==> config.mk <==
export PLATFORM = asap7
export DESIGN_NAME = itch_decode_scheduler
export DESIGN_NICKNAME = d
export VERILOG_FILES = /design/src/rtl/itch_decode_scheduler.sv
export SDC_FILE = /design/constraint.sdc
export NUM_CORES = 2
export LEC_CHECK = 0
export BUFFER_PORTS_ARGS = -buffer_cell BUFx2_ASAP7_75t_R
export CORE_MARGIN = 1.5
export CORE_UTILIZATION = 55
export CORNER = TC
export DETAILED_ROUTE_END_ITERATION = 16
export PLACE_DENSITY_LB_ADDON = 0.15
export SYNTH_ARGS = -nofsm -noshare
export SYNTH_HDL_FRONTEND = slang
export SYNTH_SLANG_ARGS = --single-unit
==> constraint.sdc <==
# times in ps, capacitances in fF
create_clock -name clk -period 500 [get_ports clk]
set_clock_uncertainty 20 [all_clocks]
set_input_delay 50 -clock clk [delete_from_list [all_inputs] [get_ports clk]]
set_output_delay 50 -clock clk [all_outputs]
set_load 2 [all_outputs]
==> src/rtl/itch_decode_scheduler.sv <==
`default_nettype none
// ============================================================================
// Module   : itch_decode_scheduler
// Brief    : Buffers ITCH payloads and dispatches each one to its per-type
//            decoder, with a decode timeout and drop/timeout statistics.
// Revision : 1.0 - initial release
// ============================================================================
module itch_decode_scheduler #(
    parameter int FIFO_DEPTH = 4,
    parameter int TIMEOUT    = 8
) (
    input  logic         clk,
    input  logic         rst_n,
    input  logic         in_valid,
    output logic         in_ready,
    input  logic [511:0] in_payload,
    output logic [511:0] dec_payload,
    output logic [3:0]   dec_valid,
    input  logic [3:0]   dec_decoded,
    output logic         busy,
    output logic         done,
    output logic         timeout,
    output logic [1:0]   active_sel,
    output logic [15:0]  drop_count,
    output logic [15:0]  timeout_count
);

    localparam int c_AW = $clog2(FIFO_DEPTH);
    localparam int c_TW = $clog2(TIMEOUT);
    localparam logic [c_AW:0]   c_FULL      = FIFO_DEPTH[c_AW:0];
    localparam logic [c_TW-1:0] c_WAIT_LAST = c_TW'(TIMEOUT - 1);

    localparam logic [7:0] c_TYPE_ADD    = 8'h41;
    localparam logic [7:0] c_TYPE_CANCEL = 8'h58;
    localparam logic [7:0] c_TYPE_EXEC   = 8'h45;
    localparam logic [7:0] c_TYPE_DELETE = 8'h44;

    typedef enum logic [1:0] {
        ST_IDLE  = 2'd0,
        ST_ISSUE = 2'd1,
        ST_WAIT  = 2'd2
    } state_t;

    state_t          r_state;
    logic [511:0]    r_mem [FIFO_DEPTH];
    logic [c_AW-1:0] r_wr_ptr;
    logic [c_AW-1:0] r_rd_ptr;
    logic [c_AW:0]   r_count;
    logic [c_TW-1:0] r_wait_cnt;
    logic [511:0]    r_dec_payload;
    logic [3:0]      r_dec_valid;
    logic            r_done;
    logic            r_timeout;
    logic [1:0]      r_active_sel;
    logic [15:0]     r_drop_count;
    logic [15:0]     r_timeout_count;

    logic            w_full;
    logic            w_empty;
    logic            w_push;
    logic            w_pop;
    logic [511:0]    w_head;
    logic            w_known;
    logic [1:0]      w_sel;

    assign w_full   = (r_count == c_FULL);
    assign w_empty  = (r_count == '0);
    assign w_push   = in_valid && !w_full;
    assign w_pop    = (r_state == ST_IDLE) && !w_empty;
    assign w_head   = r_mem[r_rd_ptr];

    always_comb begin
        w_known = 1'b1;
        w_sel   = 2'd0;
        case (w_head[511:504])
            c_TYPE_ADD:    w_sel = 2'd0;
            c_TYPE_CANCEL: w_sel = 2'd1;
            c_TYPE_EXEC:   w_sel = 2'd2;
            c_TYPE_DELETE: w_sel = 2'd3;
            default:       w_known = 1'b0;
        endcase
    end

    // Storage carries no reset; the pointers alone define what is buffered.
    always_ff @(posedge clk) begin
        if (w_push) begin
            r_mem[r_wr_ptr] <= in_payload;
        end
    end

    always_ff @(posedge clk or negedge rst_n) begin
        if (!rst_n) begin
            r_wr_ptr <= '0;
            r_rd_ptr <= '0;
            r_count  <= '0;
        end else begin
            if (w_push) begin
                r_wr_ptr <= r_wr_ptr + 1'b1;
            end
            if (w_pop) begin
                r_rd_ptr <= r_rd_ptr + 1'b1;
            end
            case ({w_push, w_pop})
                2'b10:   r_count <= r_count + 1'b1;
                2'b01:   r_count <= r_count - 1'b1;
                default: r_count <= r_count;
            endcase
        end
    end

    always_ff @(posedge clk or negedge rst_n) begin
        if (!rst_n) begin
            r_state         <= ST_IDLE;
            r_wait_cnt      <= '0;
            r_dec_payload   <= '0;
            r_dec_valid     <= '0;
            r_done          <= 1'b0;
            r_timeout       <= 1'b0;
            r_active_sel    <= 2'd0;
            r_drop_count    <= '0;
            r_timeout_count <= '0;
        end else begin
            r_dec_valid <= '0;
            r_done      <= 1'b0;
            r_timeout   <= 1'b0;
            case (r_state)
                ST_IDLE: begin
                    if (w_pop) begin
                        r_dec_payload <= w_head;
                        if (w_known) begin
                            r_active_sel <= w_sel;
                            r_dec_valid  <= 4'b0001 << w_sel;
                            r_state      <= ST_ISSUE;
                        end else if (r_drop_count != 16'hFFFF) begin
                            r_drop_count <= r_drop_count + 1'b1;
                        end
                    end
                end
                ST_ISSUE: begin
                    r_wait_cnt <= '0;
                    r_state    <= ST_WAIT;
                end
                ST_WAIT: begin
                    // A decoded pulse on the final wait cycle still counts as done.
                    if (dec_decoded[r_active_sel]) begin
                        r_done  <= 1'b1;
                        r_state <= ST_IDLE;
                    end else if (r_wait_cnt == c_WAIT_LAST) begin
                        r_timeout <= 1'b1;
                        if (r_timeout_count != 16'hFFFF) begin
                            r_timeout_count <= r_timeout_count + 1'b1;
                        end
                        r_state <= ST_IDLE;
                    end else begin
                        r_wait_cnt <= r_wait_cnt + 1'b1;
                    end
                end
                default: r_state <= ST_IDLE;
            endcase
        end
    end

    assign in_ready      = !w_full;
    assign busy          = (r_state != ST_IDLE) || !w_empty;
    assign dec_payload   = r_dec_payload;
    assign dec_valid     = r_dec_valid;
    assign done          = r_done;
    assign timeout       = r_timeout;
    assign active_sel    = r_active_sel;
    assign drop_count    = r_drop_count;
    assign timeout_count = r_timeout_count;

endmodule
`default_nettype wire

==> summary.md <==
| Metric | Value |
|---|---|
| Critical path arrival | `593 ps` |
| Worst-skew pair later-pin latency | `125 ps` |
| Synthesized instance count | `11.90k` |
| Synth Register Bits | `2612` |
| Final Wtd Congestion | `0.5811` |
| Fillcell total | `13.70k` |
| Final Cycle Share | `100.3%` |
| Setup-failing EPs final | `1` |
| Post-Route Utilization | `69.30%` |
| Ys Warns | `1` |
| Vias | `125.8k` |
| Total gr overflow | `0` |
| Post-layout worst setup margin | `-1.344 ps` |
| DRT Pass-1 Iters | `5` |
| Share of the synthesized area in the top cell type | `36.96%` |
| Worst min path class | `input port to register` |
| Global-route wire length before repair | `62680 um` |
| Seq/Total Area, Yosys | `50.19%` |
| CTS Buf Count | `145` |
| H-tree Lvls | `4` |
| Post-Route Setup TNS | `-1.344 ps` |
| Total GRT Usage | `14.71%` |
| Critical Path RT | `592 ps` |
| Final min period | `501.3 ps` |
| Internal power | `24.60 mW` |
| Post-route insts no fill | `17.08k` |
| Clock sink count | `2612` |
| CP Buf/Inv Count | `2` |
| Maximum VDD drop | `0.01051 V` |
| CP cell instances | `NAND2x1 > OR2x2 > AND2x2 > AND3x4 > BUFx24 > NOR2x1 > AO21x1 > BUFx2` |
| Slowest cell on the critical path | `DFFASRHQNx1` |
| Buffers on Ports | `1072` |
| Initial Utilization | `55.25%` |
| Most area-hungry cell type in the Yosys netlist | `DFFHQNx1` |
| Seq. cell area | `811.0 um^2` |
| Reg2reg end | `r_mem[1][288]$_DFFE_PP_` |
| Hold endpoint | `r_mem[3][481]$_DFFE_PP_` |
| Status | `finished with violations` |
| Final hold viol count | `0` |
| Chip height | `57.20 um` |
| M4 Usage GRT | `4.622%` |
| Antenna viol nets, final | `0` |
| Sw Ratio | `35.07%` |
| Post-synth top cells | `AO21x1, NOR2x1, DFFHQNx1` |
| Most common cell in the netlist | `AO21x1` |
| Combinational power share | `47.8%` |
| Synth unique cells | `37` |
| Avg Cell Area, Syn | `0.1358 um^2` |
| CP Max Fanout | `106` |
| Iteration-0 DRC Markers | `2956` |
| CTS tree | `done` |
| Async S/R FF share, synth | `21.59%` |
| Max Root-Sink Buffers | `4` |
| Fmax | `1995 MHz` |
| Antenna Diode Count | `0` |
| Max_cap viols | `0` |
| Pins Over Slew Limit | `163` |
| RR Startpoint | `r_count[1]$_DFFE_PN0P_` |
| Rows | `200` |
| Routing usage on M2 | `33.54%` |
| Clock transition at path regs | `19 ps` |
| Remaining DRCs | `0` |
| Share of layout cells above drive strength 1 | `36.31%` |
| Final nets | `16.89k` |
| Critical Path Source Type | `register` |
| DR WL/cell | `2.475 um` |
| DIE AREA | `3272 um^2` |
| Hold slack | `6.499 ps` |
| Vias in the first global route | `112.8k` |
| Switch Pwr | `13.29 mW` |
| Root Buffer | `BUFx16f` |
| Setup Crit Path Kind | `register to register` |
| Worst-Margin Slew | `383.3 ps` |
| Hold path depth | `6` |
| Worst min-delay path startpoint | `in_payload[481]` |
| Die W | `57.20 um` |
| I/O Pins | `1073` |
| Clock power frac | `14.8%` |
| Hpwl dp | `26330 um` |
| Area grow syn2layout | `25.44%` |
| CP Capture Type | `register` |
| R2r setup slk | `-1 ps` |
| Pwr dens | `18690 nW/um^2` |
| Multi-input gate area | `692.3 um^2` |
| Worst rel slew slack | `-19.79%` |
| Worst r2r path cells | `8` |
| Reg power frac | `37.4%` |
| # placed instances | `13.51k` |
| Core Region | `2925 um^2` |
| Leakage | `1583 nW` |
| Vias per std cell | `7.364` |
| Grt peak-use layer | `M2` |
| Synthesized area | `1616 um^2` |
| Violated checks | `max-slew violations, negative setup slack` |
| M3 usage | `30.29%` |
| Largest net degree at the start of global routing | `132` |
| Family with the most delay on the worst path | `simple AND/OR/NAND/NOR gates` |
| Critical Path Max Stage Delay | `70 ps` |
| Final WL | `42290 um` |
| Synth Flop Type | `DFFHQNx1` |
| Synth top area cells | `DFFHQNx1, DFFASRHQNx1, AO21x1` |
==> metal layers <==
layer,vias to the layer above,wire length [um]
M7,-,0
M6,0,5
M5,10,1392
M4,1054,6029
M3,9233,20770
M2,68060,14090
M1,47460,-
==> power groups by stage <==
| stage | clock network (mW) | logic [mW] | registers (mW) |
|---|---|---|---|
| floorplan | 0 | 14.0 | 14.1 |
| global placement | 0 | 16.4 | 14.3 |
| detailed placement | 0 | 16.6 | 14.3 |
| CTS | 5.63 | 17.6 | 14.2 |
| global route | 5.80 | 18.9 | 14.3 |
| finish | 5.62 | 18.1 | 14.2 |
==> worst min-delay path, delay by kind of cell <==
| family | cells | cell delay [ps] |
|---|---|---|
| AO/OA/AOI/OAI | 1 | 21 |
| buffers and inverters | 5 | 90 |
==> kinds of logic after synthesis <==
logic type | count (synthesis) | share of synthesized area, %
compound gates | 3378 | 20.91
flops | 2612 | 50.19
xor+xnor | 25 | 0.2553
buf+inv | 1936 | 6.995
other cells | 1 | 0.002707
simple gates | 3945 | 21.65
==> timing repair <==
| item | 4_1_cts | 5_1_grt |
|---|---|---|
| setup buffers | 0 | 0 |
| endpoints found under the setup margin | 0 | 0 |
| endpoints found under the hold margin | 2323 | 452 |
| hold buffers | 2754 | 561 |
==> layout make-up <==
cell class | instances | share of cell area, %
Clock buffer | 240 | 3.784
Clock inverter | 23 | 0.1460
Inverter | 1023 | 2.213
Multi-Input combinational cell | 7348 | 34.16
Sequential cell | 2612 | 40.01
Tap cell | 602 | 0.8660
Tie cell | 564 | 1.217
Timing Repair Buffer | 4672 | 17.61
==> worst max-delay path by stage <==
| stage | from | endpoint | slack (ps) | cells past startpoint |
|---|---|---|---|---|
| floorplan | r_rd_ptr[0]$_DFFE_PN0P_ | drop_count[6]$_DFFE_PN0P_ | 126 | 9 |
| global placement | r_rd_ptr[1]$_DFFE_PN0P_ | drop_count[9]$_DFFE_PN0P_ | 67 | 7 |
| detailed placement | r_rd_ptr[1]$_DFFE_PN0P_ | drop_count[9]$_DFFE_PN0P_ | 65 | 7 |
| CTS | r_count[1]$_DFFE_PN0P_ | r_mem[2][371]$_DFFE_PP_ | 49 | 8 |
| global route | r_rd_ptr[1]$_DFFE_PN0P_ | dec_payload[198]$_DFFE_PN0P_ | -24 | 5 |
| finish | r_count[1]$_DFFE_PN0P_ | r_mem[1][288]$_DFFE_PP_ | -1 | 8 |
==> state kept, by name, indices dropped and copies added (netlist names) <==
signal,flops
active_sel,2
dec_payload,512
dec_valid,4
done,1
drop_count,16
r_count,3
r_mem,2048
r_rd_ptr,2
r_state,2
r_wait_cnt,3
r_wr_ptr,2
timeout,1
timeout_count,16
==> stage by stage <==
| step | instance area (um^2) | setup slack [ps] | power, mW |
|---|---|---|---|
| global placement | 1705 | 66.52 | 30.73 |
| global route | 2027 | -24.04 | 38.98 |
| CTS | 1986 | 48.56 | 37.40 |
| floorplan | 1641 | 126.4 | 28.19 |
| finish | 2027 | -1.344 | 37.89 |
| detailed placement | 1705 | 64.51 | 30.97 |
==> cell usage in the layout (no fill, tap or decap), types with 146 or more instances in the layout <==
| cell | count |
|---|---|
| NOR2x1 | 2064 |
| INVx1 | 1021 |
| DFFHQNx1 | 2048 |
| OR3x1 | 257 |
| AO221x1 | 265 |
| AND4x1 | 270 |
| NAND2x1 | 988 |
| OA211x2 | 451 |
| BUFx24 | 146 |
| OA21x2 | 232 |
| AO21x1 | 2099 |
| AND2x2 | 325 |
| DFFASRHQNx1 | 564 |
| BUFx2 | 4421 |
| TIEHIx1 | 564 |
| AOI21x1 | 293 |
No activity file was read; power rests on OpenSTA's default activity.
